The PDK used here is ASAP7 with modified .lib files: the timing, capacitance and power values were changed, while the .lef, .gds and wire RC files are unchanged. All results below are for the modified .lib, and differ from what the original PDK gives.

### src/rtl/ace_pkg.sv
// Shared definitions for the Jupiter Ace snapshot loader: FSM state encoding
// and default values for the loader parameters.
package ace_pkg;

  // LIT: raw/literal bytes, MARK: waiting for run count, VAL: waiting for run
  // value, RUN: expanding a run (host throttled), END: end-of-data seen,
  // HOLD: machine kept in reset after the download has finished.
  typedef enum logic [2:0] {
    ST_IDLE = 3'd0,
    ST_LIT  = 3'd1,
    ST_MARK = 3'd2,
    ST_VAL  = 3'd3,
    ST_RUN  = 3'd4,
    ST_END  = 3'd5,
    ST_HOLD = 3'd6
  } state_e;

  localparam logic [15:0] BASE_ADDR_DEF   = 16'h2000;
  localparam logic [7:0]  MARKER_DEF      = 8'hED;
  localparam logic [7:0]  SNAP_INDEX_DEF  = 8'h01;
  localparam int          HOLD_CYCLES_DEF = 64;

endpackage

### src/rtl/ace_snapshot_loader.sv
// Sequences an ioctl download into Jupiter Ace memory. Snapshot files are
// run-length expanded (MARKER, count, value; count 0 terminates the data),
// any other file index is copied byte for byte from BASE_ADDR upwards.
//
// Handshake: the host may present a byte (ioctl_wr pulse with ioctl_dout)
// in any cycle where ioctl_wait is low; ioctl_wait is high exactly while a
// run is being written, and a strobe during that window is dropped and
// flagged in load_err. Every memory write is a one-cycle loader_wr pulse with
// loader_addr/loader_data valid in the same cycle.
module ace_snapshot_loader
  import ace_pkg::*;
#(
  parameter logic [15:0] BASE_ADDR   = BASE_ADDR_DEF,
  parameter logic [7:0]  MARKER      = MARKER_DEF,
  parameter logic [7:0]  SNAP_INDEX  = SNAP_INDEX_DEF,
  parameter int          HOLD_CYCLES = HOLD_CYCLES_DEF
) (
  input  logic        clk_sys,
  input  logic        reset,
  input  logic        ioctl_download,
  input  logic [7:0]  ioctl_index,
  input  logic        ioctl_wr,
  input  logic [7:0]  ioctl_dout,
  output logic        ioctl_wait,
  output logic        loader_en,
  output logic [15:0] loader_addr,
  output logic [7:0]  loader_data,
  output logic        loader_wr,
  output logic        loader_reset,
  output logic        load_done,
  output logic        load_err
);

  localparam logic [15:0] HOLD_LAST = 16'(HOLD_CYCLES - 1);

  state_e      state_q, state_d;
  logic [15:0] addr_q, addr_d;     // next destination address
  logic        full_q, full_d;     // 16'hFFFF already written
  logic        rle_q, rle_d;       // current download is a snapshot
  logic        err_q, err_d;
  logic        dl_q;               // previous ioctl_download for rise detect
  logic        wr_q, wr_d;
  logic [15:0] waddr_q, waddr_d;
  logic [7:0]  wdata_q, wdata_d;
  logic [7:0]  cnt_q, cnt_d;       // run writes still to issue
  logic [7:0]  val_q, val_d;       // run value
  logic [15:0] hold_q, hold_d;
  logic        done_q, done_d;

  logic        dl_rise;
  logic        start_req;
  logic        hold_req;
  logic        wr_req;
  logic [7:0]  wr_byte;

  assign dl_rise = ioctl_download & ~dl_q;

  // State and datapath registers.
  always_ff @(posedge clk_sys) begin
    if (reset) begin
      state_q <= ST_IDLE;
      addr_q  <= BASE_ADDR;
      full_q  <= 1'b0;
      rle_q   <= 1'b0;
      err_q   <= 1'b0;
      dl_q    <= 1'b0;
      wr_q    <= 1'b0;
      waddr_q <= 16'h0000;
      wdata_q <= 8'h00;
      cnt_q   <= 8'h00;
      val_q   <= 8'h00;
      hold_q  <= 16'h0000;
      done_q  <= 1'b0;
    end else begin
      state_q <= state_d;
      addr_q  <= addr_d;
      full_q  <= full_d;
      rle_q   <= rle_d;
      err_q   <= err_d;
      dl_q    <= ioctl_download;
      wr_q    <= wr_d;
      waddr_q <= waddr_d;
      wdata_q <= wdata_d;
      cnt_q   <= cnt_d;
      val_q   <= val_d;
      hold_q  <= hold_d;
      done_q  <= done_d;
    end
  end

  // Next-state logic: byte decoding, run expansion, hold timing and the
  // shared memory-write path.
  always_comb begin
    state_d   = state_q;
    addr_d    = addr_q;
    full_d    = full_q;
    rle_d     = rle_q;
    err_d     = err_q;
    wr_d      = 1'b0;
    waddr_d   = waddr_q;
    wdata_d   = wdata_q;
    cnt_d     = cnt_q;
    val_d     = val_q;
    hold_d    = hold_q;
    done_d    = 1'b0;
    start_req = 1'b0;
    hold_req  = 1'b0;
    wr_req    = 1'b0;
    wr_byte   = ioctl_dout;

    case (state_q)
      ST_IDLE: begin
        if (dl_rise) start_req = 1'b1;
      end
      ST_LIT: begin
        // A byte arriving together with the download fall is still taken;
        // the fall is seen again next cycle because it is level-checked.
        if (ioctl_wr) begin
          if (rle_q && ioctl_dout == MARKER) state_d = ST_MARK;
          else                               wr_req  = 1'b1;
        end else if (!ioctl_download) begin
          hold_req = 1'b1;
        end
      end
      ST_MARK: begin
        if (ioctl_wr) begin
          if (ioctl_dout == 8'h00) begin
            state_d = ST_END;
          end else begin
            cnt_d   = ioctl_dout;
            state_d = ST_VAL;
          end
        end else if (!ioctl_download) begin
          hold_req = 1'b1;
          err_d    = 1'b1;
        end
      end
      ST_VAL: begin
        // First run write is issued straight from the value byte.
        if (ioctl_wr) begin
          val_d   = ioctl_dout;
          cnt_d   = cnt_q - 8'd1;
          wr_req  = 1'b1;
          state_d = ST_RUN;
        end else if (!ioctl_download) begin
          hold_req = 1'b1;
          err_d    = 1'b1;
        end
      end
      ST_RUN: begin
        if (ioctl_wr) err_d = 1'b1;
        if (cnt_q != 8'd0) begin
          wr_req  = 1'b1;
          wr_byte = val_q;
          cnt_d   = cnt_q - 8'd1;
        end else if (ioctl_download) begin
          state_d = ST_LIT;
        end else begin
          hold_req = 1'b1;
        end
      end
      ST_END: begin
        if (!ioctl_download) hold_req = 1'b1;
      end
      ST_HOLD: begin
        if (dl_rise) begin
          start_req = 1'b1;
        end else if (hold_q == HOLD_LAST) begin
          state_d = ST_IDLE;
          done_d  = 1'b1;
        end else begin
          hold_d = hold_q + 16'd1;
        end
      end
      default: state_d = ST_IDLE;
    endcase

    if (start_req) begin
      state_d = ST_LIT;
      rle_d   = (ioctl_index == SNAP_INDEX);
      addr_d  = BASE_ADDR;
      full_d  = 1'b0;
      err_d   = 1'b0;
      hold_d  = 16'h0000;
    end

    if (hold_req) begin
      state_d = ST_HOLD;
      hold_d  = 16'h0000;
    end

    // Writes stop after 16'hFFFF instead of wrapping into ROM space.
    if (wr_req) begin
      if (full_q) begin
        err_d = 1'b1;
      end else begin
        wr_d    = 1'b1;
        waddr_d = addr_q;
        wdata_d = wr_byte;
        if (addr_q == 16'hFFFF) full_d = 1'b1;
        else                    addr_d = addr_q + 16'd1;
      end
    end
  end

  assign ioctl_wait   = (state_q == ST_RUN);
  assign loader_en    = (state_q != ST_IDLE);
  assign loader_reset = (state_q != ST_IDLE);
  assign loader_addr  = waddr_q;
  assign loader_data  = wdata_q;
  assign loader_wr    = wr_q;
  assign load_done    = done_q;
  assign load_err     = err_q;

endmodule

### config.mk
export PLATFORM = asap7
export DESIGN_NAME = ace_snapshot_loader
export DESIGN_NICKNAME = d
export VERILOG_FILES = /design/src/rtl/ace_pkg.sv /design/src/rtl/ace_snapshot_loader.sv
export SDC_FILE = /design/constraint.sdc
export NUM_CORES = 1
export LEC_CHECK = 0
export BC_NLDM_LIB_FILES = /design/modified/asap7sc7p5t_AO_RVT_FF_nldm_211120.lib /design/modified/asap7sc7p5t_INVBUF_RVT_FF_nldm_220122.lib /design/modified/asap7sc7p5t_OA_RVT_FF_nldm_211120.lib /design/modified/asap7sc7p5t_SIMPLE_RVT_FF_nldm_211120.lib /design/modified/asap7sc7p5t_SEQ_RVT_FF_nldm_220123.lib
export BUFFER_PORTS_ARGS = -buffer_cell BUFx2_ASAP7_75t_R
export CAP_MARGIN = 20
export CORE_ASPECT_RATIO = 1.5
export CORE_MARGIN = 1.2
export CORE_UTILIZATION = 60
export CORNER = BC
export CTS_CLUSTER_DIAMETER = 40
export CTS_CLUSTER_SIZE = 24
export DETAILED_ROUTE_END_ITERATION = 8
export PLACE_DENSITY = 0.87
export SLEW_MARGIN = 40
export SYNTH_ARGS = -nofsm -noshare
export SYNTH_HDL_FRONTEND = slang
export SYNTH_SLANG_ARGS = --single-unit
export TNS_END_PERCENT = 10
### constraint.sdc
# times in ps, capacitances in fF
create_clock -name clk_sys -period 520 [get_ports clk_sys]
set_input_delay 104 -clock clk_sys [delete_from_list [all_inputs] [get_ports clk_sys]]
set_output_delay 104 -clock clk_sys [all_outputs]
set_load 2 [all_outputs]
### asap7_excerpts/config.mk
# Excerpt of asap7/config.mk
# A value set with ?= is a default, which the design's own settings replace.
export DONT_USE_CELLS          = *x1p*_ASAP7* *xp*_ASAP7*
export DONT_USE_CELLS          += SDF* ICG*
export IO_PLACER_H             ?= M4
export IO_PLACER_V             ?= M5
export PLACE_DENSITY ?= 0.60
export MIN_ROUTING_LAYER       ?= M2
export MIN_CLK_ROUTING_LAYER   ?= M4
export MAX_ROUTING_LAYER       ?= M7
### asap7_excerpts/tech.lef
# Excerpt of asap7/lef/asap7_tech_1x_201209.lef
LAYER M2
  TYPE ROUTING ;
  DIRECTION HORIZONTAL ;
  WIDTH 0.018 ;
  PITCH 0.045 0.036 ;
END M2
LAYER M3
  TYPE ROUTING ;
  DIRECTION VERTICAL ;
  PITCH 0.036 ;
  WIDTH 0.018 ;
END M3
LAYER M4
  TYPE ROUTING ;
  DIRECTION HORIZONTAL ;
  PITCH 0.048 ;
  WIDTH 0.024 ;
END M4
LAYER M5
  TYPE ROUTING ;
  DIRECTION VERTICAL ;
  PITCH 0.048 ;
  WIDTH 0.024 ;
END M5
LAYER M6
  TYPE ROUTING ;
  DIRECTION HORIZONTAL ;
  PITCH 0.064 ;
  WIDTH 0.032 ;
END M6
LAYER M7
  TYPE ROUTING ;
  DIRECTION VERTICAL ;
  PITCH 0.064 ;
  WIDTH 0.032 ;
  TYPE ROUTING ;
  DIRECTION VERTICAL ;
END M7
# Excerpt of asap7/lef/asap7sc7p5t_28_R_1x_220121a.lef
SITE asap7sc7p5t
  CLASS CORE ;
  SIZE 0.054 BY 0.270 ;
END asap7sc7p5t
### asap7_excerpts/setRC.tcl
# Excerpt of asap7/setRC.tcl
# kohm/um and fF/um, for estimates until the routed wires are extracted.
set_layer_rc -layer M2 -resistance 4.62311E-02 -capacitance 1.84542E-01
set_layer_rc -layer M3 -resistance 3.63251E-02 -capacitance 1.53955E-01
set_layer_rc -layer M4 -resistance 2.03083E-02 -capacitance 1.89434E-01
set_layer_rc -layer M5 -resistance 1.93005E-02 -capacitance 1.71593E-01
set_layer_rc -layer M6 -resistance 1.18619E-02 -capacitance 1.76146E-01
set_layer_rc -layer M7 -resistance 1.25311E-02 -capacitance 1.47030E-01
set_wire_rc -signal -resistance 3.23151E-02 -capacitance 1.73323E-01
set_wire_rc -clock -resistance 5.13971E-02 -capacitance 1.44549E-01
### asap7_excerpts/modified/cells.lib
/* modified .lib (not the original values) */
/* Excerpt of the modified library that the flow read. Cells: for some kinds of gate, the type with
   the most total area after synthesis (run 1). Some cells of the worst setup path after synthesis
   (run 1) are included. Delay tables are given for some arcs of that path, cut to the rows and
   columns near its slews and loads. Of an arc's conditions, only those that set its delay on the
   path are kept. Further tables are examples, with their first few index points only. All files
   have the units and conditions of the first. Everything else is left out. */
/* /design/modified/asap7sc7p5t_AO_RVT_FF_nldm_211120.lib (modified) */
library (asap7sc7p5t_AO_RVT_FF_nldm_211120) {
  delay_model : table_lookup;
  capacitive_load_unit (1,ff);
  leakage_power_unit : "1pW";
  time_unit : "1ps";
  voltage_unit : "1V";
  nom_voltage : 0.77;
  lu_table_template (delay_template_7x7_x1) {
    variable_1 : input_net_transition;
    variable_2 : total_output_net_capacitance;
  }
  cell (AOI211x1_ASAP7_75t_R) {
    area : 0.17496;
    leakage_power () {
      value : 49.9015;
    }
    pin (Y) {
      direction : output;
      function : "(!A1 * !B * !C) + (!A2 * !B * !C)";
    }
    pin (A1) {
      direction : input;
      capacitance : 1.16303;
      rise_capacitance : 1.15202;
      fall_capacitance : 1.16303;
    }
    pin (A2) {
      direction : input;
      capacitance : 1.26619;
      rise_capacitance : 1.24611;
      fall_capacitance : 1.26619;
    }
    pin (B) {
      direction : input;
      capacitance : 1.23834;
      rise_capacitance : 1.21763;
      fall_capacitance : 1.23834;
    }
    pin (C) {
      direction : input;
      capacitance : 1.34579;
      rise_capacitance : 1.34579;
      fall_capacitance : 1.3437;
    }
  }
  cell (AOI21x1_ASAP7_75t_R) {
    area : 0.11664;
    pin (Y) {
      direction : output;
      function : "(!A1 * !B) + (!A2 * !B)";
      timing () {
        related_pin : "A2";
        timing_sense : negative_unate;
        timing_type : combinational;
        cell_rise (delay_template_7x7_x1) {
          index_1 ("5, 10, 20");
          index_2 ("0.36, 0.72");
          values ( \
            "5.29523, 6.06076", \
            "6.21244, 7.02037", \
            "7.51594, 8.4676" \
          );
        }
      }
    }
    pin (A1) {
      direction : input;
      capacitance : 1.57453;
      rise_capacitance : 1.55357;
      fall_capacitance : 1.57453;
    }
    pin (A2) {
      direction : input;
      capacitance : 1.38401;
      rise_capacitance : 1.38283;
      fall_capacitance : 1.38401;
    }
    pin (B) {
      direction : input;
      capacitance : 1.57686;
      rise_capacitance : 1.57686;
      fall_capacitance : 1.5737;
    }
  }
}
/* /design/modified/asap7sc7p5t_INVBUF_RVT_FF_nldm_220122.lib (modified) */
library (asap7sc7p5t_INVBUF_RVT_FF_nldm_211120) {
  lu_table_template (delay_template_7x7_x1) {
    variable_1 : input_net_transition;
    variable_2 : total_output_net_capacitance;
  }
  power_lut_template (power_template_7x7_x1) {
    variable_1 : input_transition_time;
    variable_2 : total_output_net_capacitance;
  }
  cell (BUFx2_ASAP7_75t_R) {
    area : 0.0729;
    leakage_power () {
      value : 82.6297;
    }
    pin (Y) {
      direction : output;
      function : "A";
      timing () {
        related_pin : "A";
        timing_sense : positive_unate;
        timing_type : combinational;
        cell_fall (delay_template_7x7_x1) {
          index_1 ("5, 10, 20");
          index_2 ("5.76, 11.52");
          values ( \
            "10.8758, 14.7633", \
            "11.7775, 15.6639", \
            "13.5342, 17.397" \
          );
        }
      }
    }
    pin (A) {
      direction : input;
      capacitance : 0.646287;
      rise_capacitance : 0.646287;
      fall_capacitance : 0.645911;
    }
  }
  cell (INVx1_ASAP7_75t_R) {
    area : 0.04374;
    leakage_power () {
      value : 19.5697;
    }
    pin (Y) {
      direction : output;
      function : "!A";
      timing () {
        related_pin : "A";
        timing_sense : negative_unate;
        timing_type : combinational;
        cell_fall (delay_template_7x7_x1) {
          index_1 ("5, 10");
          index_2 ("1.44, 2.88");
          values ( \
            "5.10303, 7.78348", \
            "6.34937, 9.09576" \
          );
        }
      }
      internal_power () {
        related_pin : "A";
        rise_power (power_template_7x7_x1) {
          index_1 ("5, 10");
          index_2 ("0.72, 1.44");
          values ( \
            "0.171725, 0.176861", \
            "0.165342, 0.168433" \
          );
        }
      }
    }
    pin (A) {
      direction : input;
      capacitance : 0.772599;
      rise_capacitance : 0.772556;
      fall_capacitance : 0.772599;
    }
  }
}
/* /design/modified/asap7sc7p5t_OA_RVT_FF_nldm_211120.lib (modified) */
library (asap7sc7p5t_OA_RVT_FF_nldm_211120) {
  lu_table_template (delay_template_7x7_x1) {
    variable_1 : input_net_transition;
    variable_2 : total_output_net_capacitance;
  }
  power_lut_template (power_template_7x7_x1) {
    variable_1 : input_transition_time;
    variable_2 : total_output_net_capacitance;
  }
  cell (OA211x2_ASAP7_75t_R) {
    area : 0.11664;
    leakage_power () {
      value : 76.909;
    }
    pin (Y) {
      direction : output;
      function : "(A1 * B * C) + (A2 * B * C)";
      timing () {
        related_pin : "C";
        timing_sense : positive_unate;
        timing_type : combinational;
        when : "(A1 * A2 * B)";
        cell_fall (delay_template_7x7_x1) {
          index_1 ("10, 20");
          index_2 ("1.44, 2.88, 5.76");
          values ( \
            "19.496, 21.48, 24.6265", \
            "21.7269, 23.7143, 26.8505" \
          );
        }
      }
      internal_power () {
        related_pin : "C";
        when : "(!A1 * A2 * B)";
        rise_power (power_template_7x7_x1) {
          index_1 ("5, 10, 20");
          index_2 ("1.44, 2.88, 5.76");
          values ( \
            "0.198334, 0.203519, 0.211499", \
            "0.196495, 0.201504, 0.209553", \
            "0.194212, 0.198444, 0.200912" \
          );
        }
      }
    }
    pin (A1) {
      direction : input;
      capacitance : 0.541166;
      rise_capacitance : 0.536639;
      fall_capacitance : 0.541166;
    }
    pin (A2) {
      direction : input;
      capacitance : 0.570419;
      rise_capacitance : 0.570067;
      fall_capacitance : 0.570419;
    }
    pin (B) {
      direction : input;
      capacitance : 0.437017;
      rise_capacitance : 0.437017;
      fall_capacitance : 0.430291;
    }
    pin (C) {
      direction : input;
      capacitance : 0.447261;
      rise_capacitance : 0.447261;
      fall_capacitance : 0.439142;
    }
  }
}
/* /design/modified/asap7sc7p5t_SIMPLE_RVT_FF_nldm_211120.lib (modified) */
library (asap7sc7p5t_SIMPLE_RVT_FF_nldm_250407) {
  lu_table_template (delay_template_7x7) {
    variable_1 : input_net_transition;
    variable_2 : total_output_net_capacitance;
  }
  cell (AND2x2_ASAP7_75t_R) {
    area : 0.08748;
    cell_leakage_power : 57.5754;
    leakage_power () {
      value : 57.5754;
    }
    pin (Y) {
      direction : output;
      function : "(A * B)";
      timing () {
        related_pin : "A";
        timing_sense : positive_unate;
        timing_type : combinational;
        cell_rise (delay_template_7x7) {
          index_1 ("5, 10, 20");
          index_2 ("1.44, 2.88");
          values ( \
            "10.1153, 11.8473", \
            "10.7904, 12.5208", \
            "11.9954, 13.7349" \
          );
        }
      }
    }
    pin (A) {
      direction : input;
      capacitance : 0.769117;
      rise_capacitance : 0.769117;
      fall_capacitance : 0.753761;
    }
    pin (B) {
      direction : input;
      capacitance : 0.784735;
      rise_capacitance : 0.783549;
      fall_capacitance : 0.784735;
    }
  }
  cell (NAND2x1_ASAP7_75t_R) {
    area : 0.08748;
    cell_leakage_power : 60.6089;
    leakage_power () {
      value : 60.6089;
    }
    pin (Y) {
      direction : output;
      function : "(!A) + (!B)";
      timing () {
        related_pin : "A";
        timing_sense : negative_unate;
        timing_type : combinational;
        cell_rise (delay_template_7x7) {
          index_1 ("5, 10, 20");
          index_2 ("0.72, 1.44, 2.88");
          values ( \
            "4.42032, 5.5616, 7.7801", \
            "5.35457, 6.50267, 8.73628", \
            "7.00775, 8.37381, 10.6955" \
          );
        }
      }
    }
    pin (A) {
      direction : input;
      capacitance : 1.35951;
      rise_capacitance : 1.35951;
      fall_capacitance : 1.31709;
    }
    pin (B) {
      direction : input;
      capacitance : 1.36149;
      rise_capacitance : 1.35946;
      fall_capacitance : 1.36149;
    }
  }
  cell (NOR2x1_ASAP7_75t_R) {
    area : 0.08748;
    cell_leakage_power : 52.2951;
    leakage_power () {
      value : 52.2951;
    }
    pin (Y) {
      direction : output;
      function : "(!A * !B)";
      timing () {
        related_pin : "A";
        timing_sense : negative_unate;
        timing_type : combinational;
        cell_rise (delay_template_7x7) {
          index_1 ("5, 10");
          index_2 ("0.72, 1.44, 2.88");
          values ( \
            "6.31528, 8.07355, 11.5125", \
            "7.44964, 9.26403, 12.7202" \
          );
        }
      }
    }
    pin (A) {
      direction : input;
      capacitance : 1.26375;
      rise_capacitance : 1.22119;
      fall_capacitance : 1.26375;
    }
    pin (B) {
      direction : input;
      capacitance : 1.28086;
      rise_capacitance : 1.28086;
      fall_capacitance : 1.27859;
    }
  }
  cell (OR3x1_ASAP7_75t_R) {
    area : 0.08748;
    cell_leakage_power : 52.4208;
    leakage_power () {
      value : 52.4208;
    }
    pin (Y) {
      direction : output;
      function : "(A) + (B) + (C)";
    }
    pin (A) {
      direction : input;
      capacitance : 0.784434;
      rise_capacitance : 0.784434;
      fall_capacitance : 0.78296;
    }
    pin (B) {
      direction : input;
      capacitance : 0.735824;
      rise_capacitance : 0.721752;
      fall_capacitance : 0.735824;
    }
    pin (C) {
      direction : input;
      capacitance : 0.775522;
      rise_capacitance : 0.759796;
      fall_capacitance : 0.775522;
    }
  }
  cell (OR4x1_ASAP7_75t_R) {
    area : 0.10206;
    pin (Y) {
      direction : output;
      function : "(A) + (B) + (C) + (D)";
      timing () {
        related_pin : "D";
        timing_sense : positive_unate;
        timing_type : combinational;
        cell_fall (delay_template_7x7) {
          index_1 ("5, 10");
          index_2 ("0.72, 1.44");
          values ( \
            "24.2035, 26.9373", \
            "24.9588, 27.6906" \
          );
        }
      }
    }
    pin (A) {
      direction : input;
      capacitance : 0.788316;
      rise_capacitance : 0.788316;
      fall_capacitance : 0.786456;
    }
    pin (B) {
      direction : input;
      capacitance : 0.736374;
      rise_capacitance : 0.722573;
      fall_capacitance : 0.736374;
    }
    pin (C) {
      direction : input;
      capacitance : 0.734801;
      rise_capacitance : 0.719599;
      fall_capacitance : 0.734801;
    }
    pin (D) {
      direction : input;
      capacitance : 0.756532;
      rise_capacitance : 0.740004;
      fall_capacitance : 0.756532;
    }
  }
  cell (XNOR2x2_ASAP7_75t_R) {
    area : 0.16038;
    cell_leakage_power : 169.802;
    leakage_power () {
      value : 169.802;
    }
    pin (Y) {
      direction : output;
      function : "(A * B) + (!A * !B)";
      timing () {
        related_pin : "A";
        timing_sense : non_unate;
        timing_type : combinational;
        cell_rise (delay_template_7x7) {
          index_1 ("5, 10");
          index_2 ("1.44, 2.88");
          values ( \
            "20.5279, 22.7727", \
            "21.6718, 23.9219" \
          );
        }
      }
    }
    pin (A) {
      direction : input;
      capacitance : 1.4502;
      rise_capacitance : 1.44161;
      fall_capacitance : 1.4502;
    }
    pin (B) {
      direction : input;
      capacitance : 1.35922;
      rise_capacitance : 1.35922;
      fall_capacitance : 1.23041;
    }
  }
}
/* /design/modified/asap7sc7p5t_SEQ_RVT_FF_nldm_220123.lib (modified) */
library (asap7sc7p5t_SEQ_RVT_FF_nldm_220123) {
  lu_table_template (delay_template_7x7) {
    variable_1 : input_net_transition;
    variable_2 : total_output_net_capacitance;
  }
  power_lut_template (passive_power_template_7x1) {
    variable_1 : input_transition_time;
  }
  cell (DFFHQNx1_ASAP7_75t_R) {
    area : 0.2916;
    leakage_power () {
      value : 144.67;
    }
    pin (QN) {
      direction : output;
      function : "IQN";
      timing () {
        related_pin : "CLK";
        timing_sense : non_unate;
        timing_type : rising_edge;
        cell_rise (delay_template_7x7) {
          index_1 ("5, 10, 20");
          index_2 ("0.72, 1.44, 2.88");
          values ( \
            "28.0166, 30.7815, 35.3023", \
            "29.3221, 32.054, 36.5799", \
            "31.4501, 34.2167, 38.7367" \
          );
        }
      }
    }
    pin (CLK) {
      direction : input;
      capacitance : 0.485469;
      rise_capacitance : 0.481228;
      fall_capacitance : 0.485469;
      internal_power () {
        when : "(!D * !QN)";
        fall_power (passive_power_template_7x1) {
          index_1 ("5, 10, 20");
          values ( \
            "0.686142, 0.680603, 0.675674" \
          );
        }
      }
    }
    pin (D) {
      direction : input;
      capacitance : 0.577855;
      rise_capacitance : 0.577855;
      fall_capacitance : 0.575908;
    }
    ff (IQN,IQNN) {
      clocked_on : "CLK";
      next_state : "!D";
    }
  }
}
The following results are with the modified .lib, not the original.
Word-level counts from Yosys, hierarchy flattened
Index checks and enable logic that the tools add are counted.
{"block": "totals", "mem_bits_ro": 0, "in_bits": 20, "mem_count": 0, "ram_bits": 0, "elab_cells": 123, "out_inout_bits": 30, "reg_bits": 81, "latchBits": 0}
{"block": "op_classes", "muxes": 47, "shift": 0, "bitwise_logic": 7, "n_mul": 0, "reduce_logical": 20, "order_cmp": 0, "div_mod_pow": 0, "n_eq_ne": 32, "n_addsub": 3}
{"operator": "two-way mux 16 bit", "count": 4}
{"operator": "two-way mux 8 bit", "count": 6}
{"operator": "two-way mux 3 bit", "count": 11}
{"operator": "adder 16 x 1 -> 16 bit (second input constant)", "count": 2}
{"operator": "!= test 4 bit (second input constant)", "count": 7}
{"operator": "case mux 8 bit (3 select lines)", "count": 1}
{"operator": "two-way mux 1 bit", "count": 21}
{"operator": "!= test 3 bit (second input constant)", "count": 7}
{"operator": "case mux 3 bit (6 select lines)", "count": 1}
{"operator": "AND reduction 9 bit", "count": 2}
{"operator": "== test 16 bit (second input constant)", "count": 1}
{"operator": "== test 16 x 6 -> 1 bit (second input constant)", "count": 1}
{"operator": "OR reduction 2 bit", "count": 5}
{"operator": "== test 3 bit (second input constant)", "count": 3}
{"operator": "OR reduction 3 bit", "count": 3}
{"operator": "== test 8 x 1 -> 1 bit (second input constant)", "count": 1}
{"operator": "== test 8 bit (second input constant)", "count": 1}
{"operator": "zero test 8 bit", "count": 1}
{"operator": "nonzero test 8 bit", "count": 1}
{"operator": "subtractor 8 x 1 -> 8 bit (second input constant)", "count": 1}
{"operator": "== test 3 x 2 -> 1 bit (second input constant)", "count": 2}
{"operator": "!= test 2 bit (second input constant)", "count": 3}
{"operator": "inverter 1 bit", "count": 6}
{"operator": "case mux 1 bit (3 select lines)", "count": 2}
{"operator": "other kinds (13)", "count": 16}

Logic depth before layout (Yosys ltp)
Gate-level depths: netlist (run 1).
{"block": "logic_depth", "ltp_word": 8, "ltp_mapped": 9, "ltp_nobuf": 6}

Worst setup path after synthesis (run 1)
No wires, ideal clock.
{"block": "synth_timing", "path_type": "input -> register", "start": "input ioctl_wr", "end": "register addr_q[15]", "setup_slack_ps": 278.0, "t_arrival_ps": 229.3, "required_ps": 507.3, "path_stages": 8, "n_path_buf": 3, "path_cell_list": "INVx1 OR4x1 BUFx2 OA211x2 BUFx2 BUFx2 OR4x1 AOI21x1"}
{"block": "synth_via", "elab_chain_cells": 3, "word_cells_on_any_way": 4, "classes_between": "mux (4)"}
{"item": "start: declaration", "line_no": "ace_snapshot_loader.sv:22", "source": "input logic ioctl_wr,"}
{"item": "two-way mux 1 bit (on tied branches)", "line_no": "ace_snapshot_loader.sv:140, ace_snapshot_loader.sv:118"}
{"item": "case mux 1 bit (3 select lines) (*)", "line_no": "ace_snapshot_loader.sv:111", "source": "case (state_q)"}
{"item": "two-way mux 16 bit (*)", "line_no": "ace_snapshot_loader.sv:193", "source": "if (wr_req) begin"}
{"item": "end signal: assignment", "line_no": "ace_snapshot_loader.sv:76", "source": "addr_q <= addr_d;"}
{"item": "end: declaration", "line_no": "ace_snapshot_loader.sv:37", "source": "logic [15:0] addr_q, addr_d;"}
Every way passes the cells marked *; elsewhere a longest branch is shown, timed or not.
A chain may end at the register's enable or synchronous reset.

Worst setup path in the final report (run 1)
{"block": "layout_timing", "start": "register state_q[2]", "end": "register addr_q[14]"}
{"block": "layout_via", "elab_chain_cells": 7, "word_cells_on_any_way": 12, "classes_between": "eq/ne (4); mux (6); reduce/logical (2)"}
{"item": "start: declaration", "line_no": "ace_snapshot_loader.sv:36", "source": "state_e state_q, state_d;"}
{"item": "start signal: assignment", "line_no": "ace_snapshot_loader.sv:75", "source": "state_q <= state_d;"}
{"item": "== test 3 bit or zero test 3 bit (tied branches)", "line_no": "ace_snapshot_loader.sv:111"}
{"item": "OR reduction 2 bit (no source line)"}
{"item": "two-way mux 1 bit"}
{"item": "two-way mux 16 bit", "line_no": "ace_snapshot_loader.sv:178", "source": "if (start_req) begin"}
{"item": "two-way mux 16 bit", "line_no": "ace_snapshot_loader.sv:200", "source": "if (addr_q == 16'hFFFF) full_d = 1'b1;"}
{"item": "two-way mux 16 bit", "line_no": "ace_snapshot_loader.sv:194", "source": "if (full_q) begin"}
{"item": "two-way mux 16 bit (*)", "line_no": "ace_snapshot_loader.sv:193"}
Marked as above.

Use of the excerpt's cells after synthesis (run 1)
{"lib_cell": "DFFHQNx1", "count": 81, "area_um2": 23.620}
{"lib_cell": "OA211x2", "count": 44, "area_um2": 5.132}
{"lib_cell": "INVx1", "count": 69, "area_um2": 3.018}
{"lib_cell": "AOI211x1", "count": 16, "area_um2": 2.799}
{"lib_cell": "OR3x1", "count": 32, "area_um2": 2.799}
{"lib_cell": "AND2x2", "count": 29, "area_um2": 2.537}
{"lib_cell": "NAND2x1", "count": 29, "area_um2": 2.537}
{"lib_cell": "BUFx2", "count": 30, "area_um2": 2.187}
{"lib_cell": "OR4x1", "count": 21, "area_um2": 2.143}
{"lib_cell": "NOR2x1", "count": 18, "area_um2": 1.575}
{"lib_cell": "AOI21x1", "count": 8, "area_um2": 0.933}
{"lib_cell": "XNOR2x2", "count": 5, "area_um2": 0.802}
{"lib_cell": "types not in the excerpt (29)", "count": 142, "area_um2": 16.650}
{"lib_cell": "all cells", "count": 524, "area_um2": 66.733}

Worst setup path after synthesis (run 1), arc by arc
No wires, ideal clock.
{"block": "synth_launch", "path_type": "input -> register", "input_arrival_ps": 104.0}
{"lib_cell": "INVx1", "pins": "A -> Y", "edges": "rise -> fall", "input_transition_ps": 0.0, "load_fF": 2.05, "cell_delay_ps": 5.0}
{"lib_cell": "OR4x1", "pins": "D -> Y", "edges": "fall -> fall", "input_transition_ps": 8.6, "load_fF": 0.65, "cell_delay_ps": 24.5}
{"lib_cell": "BUFx2", "pins": "A -> Y", "edges": "fall -> fall", "input_transition_ps": 9.0, "load_fF": 9.25, "cell_delay_ps": 14.0}
{"lib_cell": "OA211x2", "pins": "C -> Y", "edges": "fall -> fall", "input_transition_ps": 14.4, "load_fF": 0.65, "cell_delay_ps": 19.4}
{"lib_cell": "BUFx2", "pins": "A -> Y", "edges": "fall -> fall", "input_transition_ps": 6.3, "load_fF": 8.72, "cell_delay_ps": 13.1}
{"lib_cell": "BUFx2", "pins": "A -> Y", "edges": "fall -> fall", "input_transition_ps": 13.7, "load_fF": 9.92, "cell_delay_ps": 15.2}
{"lib_cell": "OR4x1", "pins": "B -> Y", "edges": "fall -> fall", "input_transition_ps": 15.3, "load_fF": 1.38, "cell_delay_ps": 27.0}
{"lib_cell": "AOI21x1", "pins": "A2 -> Y", "edges": "fall -> rise", "input_transition_ps": 13.0, "load_fF": 0.58, "cell_delay_ps": 7.1}
{"block": "synth_path_end", "t_arrival_ps": 229.3, "required_ps": 507.3, "setup_slack_ps": 278.0}

The following results are with the modified .lib, not the original.
==> impl_metrics.prom, run 1 <==
# TYPE chip_impl_metric gauge
chip_impl_metric{name="die-area",unit="um2"} 168.6
chip_impl_metric{name="cts_sinks",unit=""} 81
chip_impl_metric{name="detail-route-antenna-nets",unit=""} 0
chip_impl_metric{name="floorplan.initialDensity",unit="%"} 61.64
chip_impl_info{name="clk_root_buffer_cell",value="BUFx4"} 1
chip_impl_metric{name="die_h",unit="um"} 15.32
chip_impl_info{name="grt_setup_unrepaired",value="false"} 1
chip_impl_info{name="setup.worst_path.start",value="state_q[2]$_SDFFE_PP0P_"} 1
chip_impl_metric{name="dr.first_iter.drc_count",unit=""} 181
chip_impl_metric{name="synthArstFlopShare",unit="%"} 0
chip_impl_metric{name="m4_usage",unit="%"} 2.837
chip_impl_info{name="worstHoldPathType",value="flip-flop to flip-flop"} 1
chip_impl_info{name="run_status",value="finished, final reports clean"} 1
chip_impl_info{name="ys.flop_type",value="DFFHQNx1"} 1
chip_impl_metric{name="count_of_warnings_emitted_by_yosys",unit=""} 1
chip_impl_metric{name="hpwl",unit="um"} 918.5
chip_impl_metric{name="power.static_leakage",unit="nW"} 36.65
chip_impl_metric{name="mappedNetlistArea",unit="um2"} 66.73
chip_impl_metric{name="proportion_of_netlist_area_held_by_the_largest_area_contributor",unit="%"} 35.39
chip_impl_metric{name="globalRoutem3Util",unit="%"} 21.25
chip_impl_metric{name="vias_per_cell",unit=""} 7.451
chip_impl_metric{name="synth_cell_types",unit=""} 41
chip_impl_metric{name="routability_cong",unit=""} 0.6074
chip_impl_metric{name="report.final.hold_viol_count",unit=""} 0
chip_impl_metric{name="tightest_slew",unit="ps"} 178.9
chip_impl_metric{name="clk_pin_slew",unit="ps"} 10
chip_impl_info{name="endpoint_kind",value="flip-flop"} 1
chip_impl_metric{name="cp_max_fo",unit=""} 46
chip_impl_metric{name="floorplan.io_pins",unit=""} 50
chip_impl_metric{name="ctsResizeCount",unit=""} 0
chip_impl_metric{name="synthesis.nets",unit=""} 544
chip_impl_info{name="type_of_origin_of_the_critical_path",value="flip-flop"} 1
chip_impl_metric{name="final_routed_drc_violation_total",unit=""} 0
chip_impl_metric{name="hold-path-cell-count",unit=""} 1
chip_impl_metric{name="design.core.area",unit="um2"} 108.3
chip_impl_metric{name="worst-endpoint-arrival",unit="ps"} 389
chip_impl_metric{name="report.final.setup_viol",unit=""} 0
chip_impl_info{name="r2r_start",value="state_q[2]$_SDFFE_PP0P_"} 1
chip_impl_metric{name="setup_slack",unit="ps"} 151.1
chip_impl_metric{name="layout.filler_cells",unit=""} 577
chip_impl_metric{name="ff2ff_setup_slack",unit="ps"} 151
chip_impl_info{name="worstReg2RegEnd",value="addr_q[14]$_SDFF_PP0_"} 1
chip_impl_metric{name="synthesis_to_layout_area_growth",unit="%"} 7.035
chip_impl_metric{name="overflow_after_grt",unit=""} 0
chip_impl_metric{name="multiInputGateArea",unit="um2"} 37.03
chip_impl_metric{name="post_cts.repair.setup_buffers",unit=""} 0
chip_impl_metric{name="final_nets",unit=""} 568
chip_impl_metric{name="r2r_cells",unit=""} 5
chip_impl_metric{name="flops_latches_synth",unit=""} 81
chip_impl_info{name="cts_tree",value="built"} 1
chip_impl_metric{name="cts_htree_levels",unit=""} 3
chip_impl_metric{name="detailroute.via_count",unit=""} 4821
chip_impl_metric{name="cp_data_required_time",unit="ps"} 540
chip_impl_metric{name="grt_pass1_wl",unit="mm"} 2.056
chip_impl_metric{name="avg_synthesized_cell_area",unit="um2"} 0.1274
chip_impl_metric{name="m2_track_utilization_from_global_routing",unit="%"} 17.17
chip_impl_metric{name="ctsHoldBuffers",unit=""} 0
chip_impl_metric{name="globalRouteTotalUtil",unit="%"} 9.175
chip_impl_metric{name="max_freq",unit="GHz"} 2.711
chip_impl_info{name="min_to",value="addr_q[15]$_SDFF_PP0_"} 1
chip_impl_metric{name="max_slew_margin",unit="%"} 44.10
chip_impl_metric{name="drive_above_1_share",unit="%"} 35.80
chip_impl_metric{name="layout_worst_path_cycle_share",unit="%"} 70.94
chip_impl_metric{name="clkLatencyLatePin",unit="ps"} 27
chip_impl_metric{name="rows",unit=""} 47
chip_impl_metric{name="timing.final.crit_period",unit="ps"} 368.9
chip_impl_metric{name="max-vdd-ir-drop",unit="V"} 0.003342
chip_impl_info{name="worstSetupPathType",value="flip-flop to flip-flop"} 1
chip_impl_metric{name="tritoncts.num_buffers",unit=""} 9
chip_impl_info{name="min-delay-start",value="addr_q[15]$_SDFF_PP0_"} 1
chip_impl_metric{name="power_density",unit="nW/um2"} 13550
chip_impl_metric{name="tns",unit="ps"} 0
chip_impl_metric{name="die_width",unit="um"} 11.01
chip_impl_info{name="global_route.peak_usage_layer",value="M3"} 1
chip_impl_metric{name="drt_wl_total",unit="mm"} 1.251
chip_impl_info{name="cell_accounting_for_the_most_synthesized_area",value="DFFHQNx1"} 1
chip_impl_metric{name="grt_max_degree",unit=""} 47
chip_impl_metric{name="drv_cap",unit=""} 0
chip_impl_metric{name="synth.yosys.seq_area_share",unit="%"} 35.39
chip_impl_metric{name="drt_pass1_iterations",unit=""} 4
chip_impl_metric{name="sequential_cell_area",unit="um2"} 23.62
chip_impl_metric{name="final.setup_skew",unit="ps"} 2.470
chip_impl_metric{name="clock_tree.buffer_depth",unit=""} 2
chip_impl_metric{name="finalMaxSlewViolations",unit=""} 0
chip_impl_metric{name="first_global_vias",unit=""} 4544
chip_impl_info{name="synth_top_cells_by_area",value="DFFHQNx1, OA211x2, INVx1"} 1
chip_impl_metric{name="route.detailed.wl_per_inst",unit="um"} 1.934
chip_impl_metric{name="n_antenna_cell",unit=""} 0
chip_impl_metric{name="post_synth_inst_count",unit=""} 524
chip_impl_metric{name="place.port_buffers",unit=""} 49
chip_impl_metric{name="dp_worst_setup_slack",unit="ps"} 137.0
[per-layer routing]
metal	routed length, um	vias up	part of all wire, %
M6	0	0	0
M4	109	45	8.7
M2	420	2601	34
M5	32	0	2.6
M1	-	1917	-
M7	0	-	0
M3	689	258	55
[synth_stat cells, drive strengths merged, types with 3 or more instances]
| cell type | instances |
|---|---|
| AO32 | 3 |
| OR2 | 10 |
| BUF | 36 |
| OA211 | 44 |
| AO221 | 10 |
| AND3 | 24 |
| DFFHQN | 81 |
| AND4 | 11 |
| AO21 | 14 |
| XNOR2 | 5 |
| AND2 | 29 |
| AOI21 | 8 |
| AND5 | 3 |
| OR3 | 40 |
| AOI211 | 16 |
| NAND2 | 29 |
| OR5 | 4 |
| INV | 69 |
| AOI221 | 3 |
| OA21 | 18 |
| OAI21 | 10 |
| NOR3 | 3 |
| AO31 | 3 |
| NOR2 | 18 |
| OR4 | 23 |
[per-stage QoR]
step                      hold WS (ps)  area [um2]  cells  util (%)  total power [W]
after floorplan                  34.20       66.73    524         -        0.0007969
after global placement           35.71       69.98    631     64.64        0.0008443
after detailed placement         35.92       69.98    631     64.64        0.0008513
after CTS                        36.53       71.43    647     65.97        0.0009675
after global routing             37.28       71.43    647     65.97        0.0009976
final                            36.30       71.43    647     65.97        0.0009682
[state kept, by name, indices dropped and copies added, names as in the netlist, 3 cells and up]
register,cells
hold_q,16
loader_addr,16
state_q,3
val_q,8
cnt_q,8
loader_data,8
addr_q,16
[cell usage in the layout, fill, tap and decap left out, types with 2 or more instances in the layout]
cell / Yosys / final
OR3x2: 3 / 3
AOI211x1: 16 / 16
BUFx4: 0 / 9
NOR2x1: 18 / 18
INVx1: 69 / 69
OA211x2: 44 / 44
OR3x4: 5 / 5
OAI22x1: 2 / 2
OR4x1: 21 / 21
AO211x2: 2 / 2
OR3x1: 32 / 32
AND5x1: 3 / 3
NAND2x1: 29 / 29
BUFx2: 30 / 50
OR2x2: 10 / 10
AO21x1: 14 / 14
OR4x2: 2 / 2
XNOR2x2: 5 / 5
INVx3: 0 / 4
OR5x1: 4 / 4
NOR3x1: 3 / 3
AO32x1: 3 / 3
AO221x2: 8 / 8
AO221x1: 2 / 2
OAI21x1: 10 / 10
AOI221x1: 3 / 3
OA21x2: 18 / 18
AOI21x1: 8 / 8
AND4x1: 11 / 11
DFFHQNx1: 81 / 81
AND3x1: 24 / 24
AO31x2: 3 / 3
AND2x2: 29 / 29
[worst max-delay path, cell delays in order (launching register included)]
cell      delay [ps]
DFFHQNx1          60
INVx1             36
OR4x1             71
OA211x2           72
NOR2x1            73
AO33x2            29
[cell type report]
cell class	instances	area share (%)
multi-input combinational	338	51.85
sequential	81	33.07
timing repair buffer	49	5.001
inverter	69	4.225
tap	94	3.838
clock buffer	10	1.388
clock inverter	6	0.6328
[power by group]
group          leakage (nW)  internal, W  switching (W)  total [W]
logic                  23.0     0.000201       0.000283   0.000484
clock network         0.878    0.0000361      0.0000861   0.000122
registers              12.7     0.000314      0.0000478   0.000362
total                  36.6     0.000551       0.000417   0.000968
[worst max path at each step]
| stage | to | slack, ps | cells after the start |
|---|---|---|---|
| 2_1_floorplan | addr_q[15]$_SDFF_PP0_ | 278 | 8 |
| 3_3_place_gp | addr_q[14]$_SDFF_PP0_ | 140 | 6 |
| 3_5_place_dp | addr_q[14]$_SDFF_PP0_ | 137 | 6 |
| 4_1_cts | addr_q[14]$_SDFF_PP0_ | 161 | 5 |
| 5_1_grt | addr_q[14]$_SDFF_PP0_ | 145 | 5 |
| 6_report | addr_q[14]$_SDFF_PP0_ | 151 | 5 |
[logic make-up (layout without fill, tap and decap cells)]
logic type,after synthesis,after routing,synth area share [%]
xor+xnor,6,6,1.442
compound gates,137,137,26.57
simple gates,195,195,27.49
buf+inv,105,134,9.111
flops,81,81,35.39
No activity file was read; power rests on OpenSTA's default activity.
==> run 2: changes to the inputs <==
--- a/config.mk
+++ b/config.mk
@@ -5,6 +5,7 @@
 export SDC_FILE = /design/constraint.sdc
 export NUM_CORES = 1
 export LEC_CHECK = 0
+export ABC_AREA = 1
 export BC_NLDM_LIB_FILES = /design/modified/asap7sc7p5t_AO_RVT_FF_nldm_211120.lib /design/modified/asap7sc7p5t_INVBUF_RVT_FF_nldm_220122.lib /design/modified/asap7sc7p5t_OA_RVT_FF_nldm_211120.lib /design/modified/asap7sc7p5t_SIMPLE_RVT_FF_nldm_211120.lib /design/modified/asap7sc7p5t_SEQ_RVT_FF_nldm_220123.lib
 export BUFFER_PORTS_ARGS = -buffer_cell BUFx2_ASAP7_75t_R
 export CAP_MARGIN = 20
==> constraint.sdc (replaced) <==
# times in ps, capacitances in fF
create_clock -name clk_sys -period 360 [get_ports clk_sys]
set_input_delay 72 -clock clk_sys [delete_from_list [all_inputs] [get_ports clk_sys]]
set_output_delay 72 -clock clk_sys [all_outputs]
set_load 2 [all_outputs]
The following results are with the modified .lib, not the original.
==> impl_metrics.prom, run 2 <==
# TYPE chip_impl_metric gauge
chip_impl_metric{name="synthArstFlopShare",unit="%"} 0
chip_impl_metric{name="detail-route-antenna-nets",unit=""} 0
chip_impl_metric{name="synth_cell_types",unit=""} 32
chip_impl_metric{name="final_nets",unit=""} 682
chip_impl_metric{name="tritoncts.num_buffers",unit=""} 9
chip_impl_info{name="r2r_start",value="state_q[2]$_SDFFE_PP0P_"} 1
chip_impl_metric{name="hpwl",unit="um"} 948.7
chip_impl_info{name="yosysMostFrequentCell",value="INVx1"} 1
chip_impl_metric{name="synthesis_to_layout_area_growth",unit="%"} 7.929
chip_impl_metric{name="power_density",unit="nW/um2"} 14890
chip_impl_metric{name="grt_pass1_wl",unit="mm"} 2.014
chip_impl_metric{name="globalRouteTotalUtil",unit="%"} 8.139
chip_impl_metric{name="die_width",unit="um"} 11.49
chip_impl_metric{name="final_routed_drc_violation_total",unit=""} 0
chip_impl_metric{name="synthesis.nets",unit=""} 645
chip_impl_metric{name="avg_synthesized_cell_area",unit="um2"} 0.1189
chip_impl_metric{name="design.core.area",unit="um2"} 119.3
chip_impl_metric{name="route.detailed.wl_per_inst",unit="um"} 1.542
chip_impl_info{name="grt_setup_unrepaired",value="false"} 1
chip_impl_metric{name="flops_latches_synth",unit=""} 81
chip_impl_info{name="type_of_origin_of_the_critical_path",value="flip-flop"} 1
chip_impl_metric{name="place.detailed.instances",unit=""} 749
chip_impl_metric{name="dr_wl_m3",unit="um"} 658
chip_impl_metric{name="clkLatencyLatePin",unit="ps"} 27
chip_impl_info{name="run_status",value="finished, final reports clean"} 1
chip_impl_metric{name="ctsHoldBuffers",unit=""} 0
chip_impl_metric{name="place.port_buffers",unit=""} 49
chip_impl_info{name="slowest_stage",value="DFFHQNx1"} 1
chip_impl_metric{name="routability_cong",unit=""} 0.5465
chip_impl_info{name="synth_top_cells_by_area",value="DFFHQNx1, NAND2x1, OAI21x1"} 1
chip_impl_metric{name="rows",unit=""} 49
chip_impl_metric{name="post_synth_inst_count",unit=""} 625
chip_impl_metric{name="report.final.hold_viol_count",unit=""} 0
chip_impl_metric{name="synth.yosys.seq_area_share",unit="%"} 31.80
chip_impl_info{name="cts_tree",value="built"} 1
chip_impl_info{name="highest_layer",value="M5"} 1
chip_impl_metric{name="max_freq",unit="GHz"} 4.459
chip_impl_metric{name="proportion_of_netlist_area_held_by_the_largest_area_contributor",unit="%"} 31.80
chip_impl_info{name="crit_path_cell_trace",value="INVx4 > AND3x1 > BUFx2"} 1
chip_impl_metric{name="slowest_delay",unit="ps"} 66
chip_impl_metric{name="tns",unit="ps"} 0
chip_impl_metric{name="mappedNetlistArea",unit="um2"} 74.29
chip_impl_metric{name="drv_cap",unit=""} 0
chip_impl_metric{name="clk_pin_slew",unit="ps"} 10
chip_impl_metric{name="detailroute.via_count",unit=""} 4695
chip_impl_metric{name="placed_cell_area",unit="um2"} 78.43
chip_impl_metric{name="drt_wl_total",unit="mm"} 1.178
chip_impl_metric{name="n_antenna_cell",unit=""} 0
chip_impl_metric{name="die_h",unit="um"} 16.03
chip_impl_metric{name="drt_pass1_iterations",unit=""} 3
chip_impl_metric{name="cp_max_fo",unit=""} 10
chip_impl_info{name="commonest_cells_post_synth",value="INVx1, NAND2x1, DFFHQNx1, OAI21x1, AOI21x1"} 1
chip_impl_metric{name="worst-endpoint-arrival",unit="ps"} 152
chip_impl_metric{name="cp_data_required_time",unit="ps"} 288
chip_impl_metric{name="dr.first_iter.drc_count",unit=""} 68
chip_impl_metric{name="finalMaxSlewViolations",unit=""} 0
chip_impl_metric{name="ctsResizeCount",unit=""} 0
chip_impl_info{name="setup.worst_path.start",value="state_q[2]$_SDFFE_PP0P_"} 1
chip_impl_info{name="clk_root_buffer_cell",value="BUFx4"} 1
chip_impl_metric{name="layout_worst_path_cycle_share",unit="%"} 62.29
chip_impl_metric{name="layout.cell_area.non_filler",unit="um2"} 80.18
chip_impl_metric{name="power.static_leakage",unit="nW"} 41.45
chip_impl_info{name="final_common_cell",value="INVx1"} 1
chip_impl_metric{name="tightest_slew",unit="ps"} 106.5
chip_impl_metric{name="cts_htree_levels",unit=""} 3
chip_impl_metric{name="fin_total_pwr",unit="W"} 0.001194
chip_impl_metric{name="post_cts.repair.setup_buffers",unit=""} 0
chip_impl_info{name="worstSetupPathType",value="flip-flop to output pin"} 1
chip_impl_metric{name="stdcell_count",unit=""} 764
chip_impl_info{name="ys.flop_type",value="DFFHQNx1"} 1
chip_impl_metric{name="first_global_vias",unit=""} 4694
chip_impl_metric{name="die-area",unit="um2"} 184.1
chip_impl_metric{name="overflow_after_grt",unit=""} 0
chip_impl_metric{name="max_slew_margin",unit="%"} 66.72
chip_impl_metric{name="clock_tree.buffer_depth",unit=""} 2
chip_impl_metric{name="final.setup_skew",unit="ps"} 2.587
chip_impl_info{name="min-delay-start",value="addr_q[6]$_SDFF_PP0_"} 1
chip_impl_metric{name="grt_max_degree",unit=""} 32
chip_impl_metric{name="timing.final.crit_period",unit="ps"} 224.3
chip_impl_metric{name="vias_per_cell",unit=""} 6.145
chip_impl_metric{name="detailroute.wirelength.m4",unit="um"} 65
chip_impl_metric{name="cts_sinks",unit=""} 81
chip_impl_metric{name="detail_route.wirelength.m2",unit="um"} 413
chip_impl_metric{name="floorplan.initialDensity",unit="%"} 62.26
chip_impl_info{name="top_library_cells_by_usage_in_the_layout_fill_and_taps_aside",value="INVx1, NAND2x1, DFFHQNx1, OAI21x1, BUFx2"} 1
chip_impl_metric{name="report.final.setup_viol",unit=""} 0
chip_impl_info{name="worstHoldPathType",value="flip-flop to flip-flop"} 1
chip_impl_metric{name="drive_above_1_share",unit="%"} 18.92
chip_impl_info{name="cell_accounting_for_the_most_synthesized_area",value="DFFHQNx1"} 1
chip_impl_metric{name="count_of_warnings_emitted_by_yosys",unit=""} 1
chip_impl_metric{name="floorplan.io_pins",unit=""} 50
chip_impl_info{name="endpoint_kind",value="output pin"} 1
chip_impl_metric{name="max-vdd-ir-drop",unit="V"} 0.004776
[run 2: cells by family (layout without fill, tap and decap cells)]
logic type,after synthesis,after routing,synth area share [%]
buffers and inverters,162,203,11.84
AOI/OAI and AO/OA,155,155,23.77
DFF,81,81,31.80
and+or+nand+nor,216,216,30.23
xor gates and xnor gates,11,11,2.375
[run 2: critical path, delay by kind of cell, from the launching register on]
family	cells	cell delay (ps)
DFF	1	66
and+or+nand+nor	1	30
buffers and inverters	2	26
[run 2: power breakdown]
group | total, W | internal (W) | switching, W
registers | 0.000462 | 0.000403 | 0.0000590
logic | 0.000538 | 0.000157 | 0.000381
clock network | 0.000194 | 0.0000741 | 0.000120
[run 2: area by class of cell]
type / count / area, um2
Sequential cell: 81 / 23.62
Clock inverter: 3 / 0.2187
Tap cell: 98 / 2.858
Timing Repair Buffer: 51 / 3.747
Clock buffer: 12 / 1.531
Fill cell: 616 / 39.13
Multi-Input combinational cell: 382 / 41.87
Inverter: 137 / 6.328
[run 2: through the flow]
step | setup WS, ps | hold WS, ps | utilization, %
6_report | 135.7 | 28.97 | 67.20
5_1_grt | 130.1 | 29.57 | 67.20
4_1_cts | 135.4 | 28.97 | 67.20
3_5_place_dp | 126.1 | 28.34 | 65.73
3_3_place_gp | 129.4 | 28.71 | 65.73
2_1_floorplan | 179.4 | 27.52 | -
[run 2: path summary, 6_finish.rpt]
| kind | to | slack (ps) | depth (start not counted) |
|---|---|---|---|
| worst min register to register | addr_q[6]$_SDFF_PP0_ | 29 | 1 |
| worst max-delay path | ioctl_wait | 136 | 3 |
| worst min-delay path | addr_q[6]$_SDFF_PP0_ | 29 | 1 |
| worst max register to register | loader_data[6]$_SDFFE_PP0P_ | 136 | 8 |
[run 2: per-layer routing]
| layer | global-route usage [%] | vias up |
|---|---|---|
| M1 | - | 2013 |
| M2 | 15.56 | 2487 |
| M3 | 18.49 | 158 |
| M4 | 2.139 | 37 |
| M5 | 2.854 | 0 |
| M6 | 0 | 0 |
| M7 | 0 | - |
==> run 3: changes to the inputs <==
--- a/config.mk
+++ b/config.mk
@@ -5,18 +5,18 @@
 export SDC_FILE = /design/constraint.sdc
 export NUM_CORES = 1
 export LEC_CHECK = 0
-export ABC_AREA = 1
+export ABC_AREA = 0
 export BC_NLDM_LIB_FILES = /design/modified/asap7sc7p5t_AO_RVT_FF_nldm_211120.lib /design/modified/asap7sc7p5t_INVBUF_RVT_FF_nldm_220122.lib /design/modified/asap7sc7p5t_OA_RVT_FF_nldm_211120.lib /design/modified/asap7sc7p5t_SIMPLE_RVT_FF_nldm_211120.lib /design/modified/asap7sc7p5t_SEQ_RVT_FF_nldm_220123.lib
 export BUFFER_PORTS_ARGS = -buffer_cell BUFx2_ASAP7_75t_R
 export CAP_MARGIN = 20
 export CORE_ASPECT_RATIO = 1.5
 export CORE_MARGIN = 1.2
-export CORE_UTILIZATION = 60
+export CORE_UTILIZATION = 54
 export CORNER = BC
 export CTS_CLUSTER_DIAMETER = 40
 export CTS_CLUSTER_SIZE = 24
 export DETAILED_ROUTE_END_ITERATION = 8
-export PLACE_DENSITY = 0.87
+export PLACE_DENSITY = 0.83
 export SLEW_MARGIN = 40
 export SYNTH_ARGS = -nofsm -noshare
 export SYNTH_HDL_FRONTEND = slang
==> constraint.sdc (replaced) <==
# times in ps, capacitances in fF
create_clock -name clk_sys -period 190 [get_ports clk_sys]
set_input_delay 38 -clock clk_sys [delete_from_list [all_inputs] [get_ports clk_sys]]
set_output_delay 38 -clock clk_sys [all_outputs]
set_load 2 [all_outputs]
The following results are with the modified .lib, not the original.
==> impl_metrics.prom, run 3 (synthesized netlist as in run 1, its figures left out) <==
# TYPE chip_impl_metric gauge
chip_impl_metric{name="slowest_delay",unit="ps"} 43
chip_impl_metric{name="detailroute.wirelength.m4",unit="um"} 78
chip_impl_metric{name="detail-route-antenna-nets",unit=""} 0
chip_impl_metric{name="floorplan.initialDensity",unit="%"} 55.93
chip_impl_metric{name="detailroute.via_count",unit=""} 4985
chip_impl_info{name="min-delay-start",value="ioctl_download"} 1
chip_impl_metric{name="globalRouteTotalUtil",unit="%"} 8.679
chip_impl_metric{name="overflow_after_grt",unit=""} 0
chip_impl_metric{name="dr_wl_m3",unit="um"} 725
chip_impl_metric{name="sequential_cell_area",unit="um2"} 23.63
chip_impl_info{name="min_to",value="dl_q$_SDFF_PP0_"} 1
chip_impl_metric{name="final_nets",unit=""} 609
chip_impl_metric{name="m2_track_utilization_from_global_routing",unit="%"} 16.51
chip_impl_metric{name="worst-endpoint-arrival",unit="ps"} 144
chip_impl_metric{name="max-vdd-ir-drop",unit="V"} 0.01018
chip_impl_metric{name="report.final.hold_viol_count",unit=""} 0
chip_impl_metric{name="route.detailed.wl_per_inst",unit="um"} 1.847
chip_impl_metric{name="dr.first_iter.drc_count",unit=""} 158
chip_impl_metric{name="timing.final.crit_period",unit="ps"} 182.0
chip_impl_metric{name="layout_worst_path_cycle_share",unit="%"} 95.80
chip_impl_info{name="crit_top_cell",value="INVx1"} 1
chip_impl_metric{name="drv_cap",unit=""} 0
chip_impl_info{name="slowest_stage",value="DFFHQNx1"} 1
chip_impl_metric{name="final.setup_skew",unit="ps"} 2.562
chip_impl_metric{name="final_routed_drc_violation_total",unit=""} 0
chip_impl_metric{name="m4_usage",unit="%"} 2.310
chip_impl_metric{name="final.hold.worst_slack",unit="ps"} 21.90
chip_impl_metric{name="ff2ff_setup_slack",unit="ps"} 10
chip_impl_metric{name="dp_worst_setup_slack",unit="ps"} 12.14
chip_impl_metric{name="floorplan.io_pins",unit=""} 50
chip_impl_metric{name="tns",unit="ps"} 0
chip_impl_info{name="endpoint_kind",value="output pin"} 1
chip_impl_metric{name="power_density",unit="nW/um2"} 36600
chip_impl_metric{name="die_h",unit="um"} 16.01
chip_impl_metric{name="rows",unit=""} 49
chip_impl_metric{name="synthesis_to_layout_area_growth",unit="%"} 12.98
chip_impl_metric{name="report.final.setup_viol",unit=""} 0
chip_impl_metric{name="cp_data_required_time",unit="ps"} 152
chip_impl_info{name="global_route.peak_usage_layer",value="M3"} 1
chip_impl_metric{name="finalMaxSlewViolations",unit=""} 0
chip_impl_metric{name="tritoncts.num_buffers",unit=""} 9
chip_impl_metric{name="post_cts.repair.setup_buffers",unit=""} 0
chip_impl_metric{name="n_antenna_cell",unit=""} 0
chip_impl_metric{name="die_width",unit="um"} 11.48
chip_impl_metric{name="max_slew_margin",unit="%"} 78.23
chip_impl_metric{name="layout.filler_cells",unit=""} 619
chip_impl_metric{name="hpwl",unit="um"} 987
chip_impl_metric{name="place.port_buffers",unit=""} 49
chip_impl_metric{name="drt_pass1_iterations",unit=""} 4
chip_impl_metric{name="power.static_leakage",unit="nW"} 41.92
chip_impl_metric{name="grt_max_degree",unit=""} 32
chip_impl_info{name="type_of_origin_of_the_critical_path",value="flip-flop"} 1
chip_impl_metric{name="drive_above_1_share",unit="%"} 40.47
chip_impl_info{name="r2r_start",value="hold_q[3]$_SDFFE_PP0P_"} 1
chip_impl_metric{name="tightest_slew",unit="ps"} 69.67
chip_impl_metric{name="place.detailed.instances",unit=""} 676
chip_impl_metric{name="grt_pass1_wl",unit="mm"} 2.173
chip_impl_info{name="crit_path_cell_trace",value="INVx1 > BUFx3 > NAND2x2 > INVx1 > BUFx2"} 1
chip_impl_metric{name="max_freq",unit="GHz"} 5.494
chip_impl_info{name="grt_setup_unrepaired",value="false"} 1
chip_impl_metric{name="detail_route.wirelength.m2",unit="um"} 432
chip_impl_metric{name="routability_cong",unit=""} 0.5501
chip_impl_metric{name="design.core.area",unit="um2"} 119.3
chip_impl_metric{name="stdcell_count",unit=""} 691
chip_impl_metric{name="cp_max_fo",unit=""} 13
chip_impl_metric{name="clk_pin_slew",unit="ps"} 10
chip_impl_metric{name="clkLatencyLatePin",unit="ps"} 27
chip_impl_info{name="top_library_cells_by_usage_in_the_layout_fill_and_taps_aside",value="DFFHQNx1, INVx1, BUFx2, OA211x2, BUFx3"} 1
chip_impl_info{name="cts_tree",value="built"} 1
chip_impl_metric{name="die-area",unit="um2"} 183.8
chip_impl_metric{name="multiInputGateArea",unit="um2"} 37.09
chip_impl_info{name="worstReg2RegEnd",value="hold_q[15]$_SDFFE_PP0P_"} 1
chip_impl_metric{name="r2r_cells",unit=""} 6
chip_impl_metric{name="drt_wl_total",unit="mm"} 1.276
chip_impl_info{name="final_common_cell",value="DFFHQNx1"} 1
chip_impl_metric{name="hold-path-cell-count",unit=""} 2
chip_impl_metric{name="first_global_vias",unit=""} 4816
chip_impl_info{name="clk_root_buffer_cell",value="BUFx4"} 1
chip_impl_metric{name="vias_per_cell",unit=""} 7.214
chip_impl_metric{name="cts_sinks",unit=""} 81
chip_impl_info{name="worstSetupPathType",value="flip-flop to output pin"} 1
chip_impl_metric{name="cts_htree_levels",unit=""} 3
chip_impl_info{name="run_status",value="finished, final reports clean"} 1
chip_impl_metric{name="globalRoutem3Util",unit="%"} 19.92
chip_impl_metric{name="clock_tree.buffer_depth",unit=""} 2
chip_impl_info{name="worstHoldPathType",value="input pin to flip-flop"} 1
chip_impl_metric{name="ctsHoldBuffers",unit=""} 0
chip_impl_metric{name="ctsResizeCount",unit=""} 1
chip_impl_metric{name="setup_slack",unit="ps"} 7.981
==> run 3: cell types whose count changed in the layout (fill, tap and decap cells not counted), moves of 31 or more <==
| cell | before | now |
|---|---|---|
| NAND2x1 | 111 | 28 |
| OAI21x1 | 72 | 10 |
| INVx1 | 124 | 69 |
| OA211x2 | 1 | 44 |
| AOI21x1 | 48 | 8 |
| BUFx3 | 2 | 40 |
| OR3x1 | 1 | 32 |
==> run 3: critical path, delay by kind of cell, from the launching register on <==
family / cells / cell delay [ps]
flops: 1 / 43
simple gates: 1 / 13
buf+inv: 4 / 53
==> run 3: routing by layer <==
layer | vias to the layer above | share of wire, %
M5 | 0 | 3.1
M4 | 38 | 6.1
M7 | - | 0
M6 | 0 | 0
M2 | 2721 | 34
M3 | 228 | 57
M1 | 1998 | -
==> run 3: metrics by stage <==
stage	instance area, um2	utilization [%]	power, W
3_3_place_gp	73.76	61.82	0.002399
4_1_cts	75.39	63.19	0.002766
6_report	75.39	63.19	0.002760
3_5_place_dp	73.76	61.82	0.002420
5_1_grt	75.39	63.19	0.002852
2_1_floorplan	66.75	-	0.002181
==> run 3: where the power goes <==
group	internal, W	switching, W
Sequential	0.000858	0.0000733
Combinational	0.000607	0.000869
Clock	0.000116	0.000237
Total	0.00158	0.00118
==> run 3: cell type report <==
class                      instances  share of cell area (%)
clock buffer                      10                   1.566
tap                               98                   3.790
timing repair buffer              90                   9.573
multi-input combinational        338                   49.20
inverter                          69                   4.003
sequential                        81                   31.35
clock inverter                     5                  0.5221
==> run 3: worst max-delay path by stage <==
stage / startpoint / to / slack, ps / cells after the start
final: state_q[2]$_SDFFE_PP0P_ / ioctl_wait / 8 / 5
after global routing: state_q[2]$_SDFFE_PP0P_ / ioctl_wait / 6 / 5
after floorplan: addr_q[3]$_SDFF_PP0_ / addr_q[5]$_SDFF_PP0_ / -0.9 / 6
after CTS: hold_q[3]$_SDFFE_PP0P_ / hold_q[15]$_SDFFE_PP0P_ / 12 / 6
after global placement: ioctl_download / hold_q[15]$_SDFFE_PP0P_ / 14 / 7
after detailed placement: ioctl_wr / addr_q[14]$_SDFF_PP0_ / 12 / 7
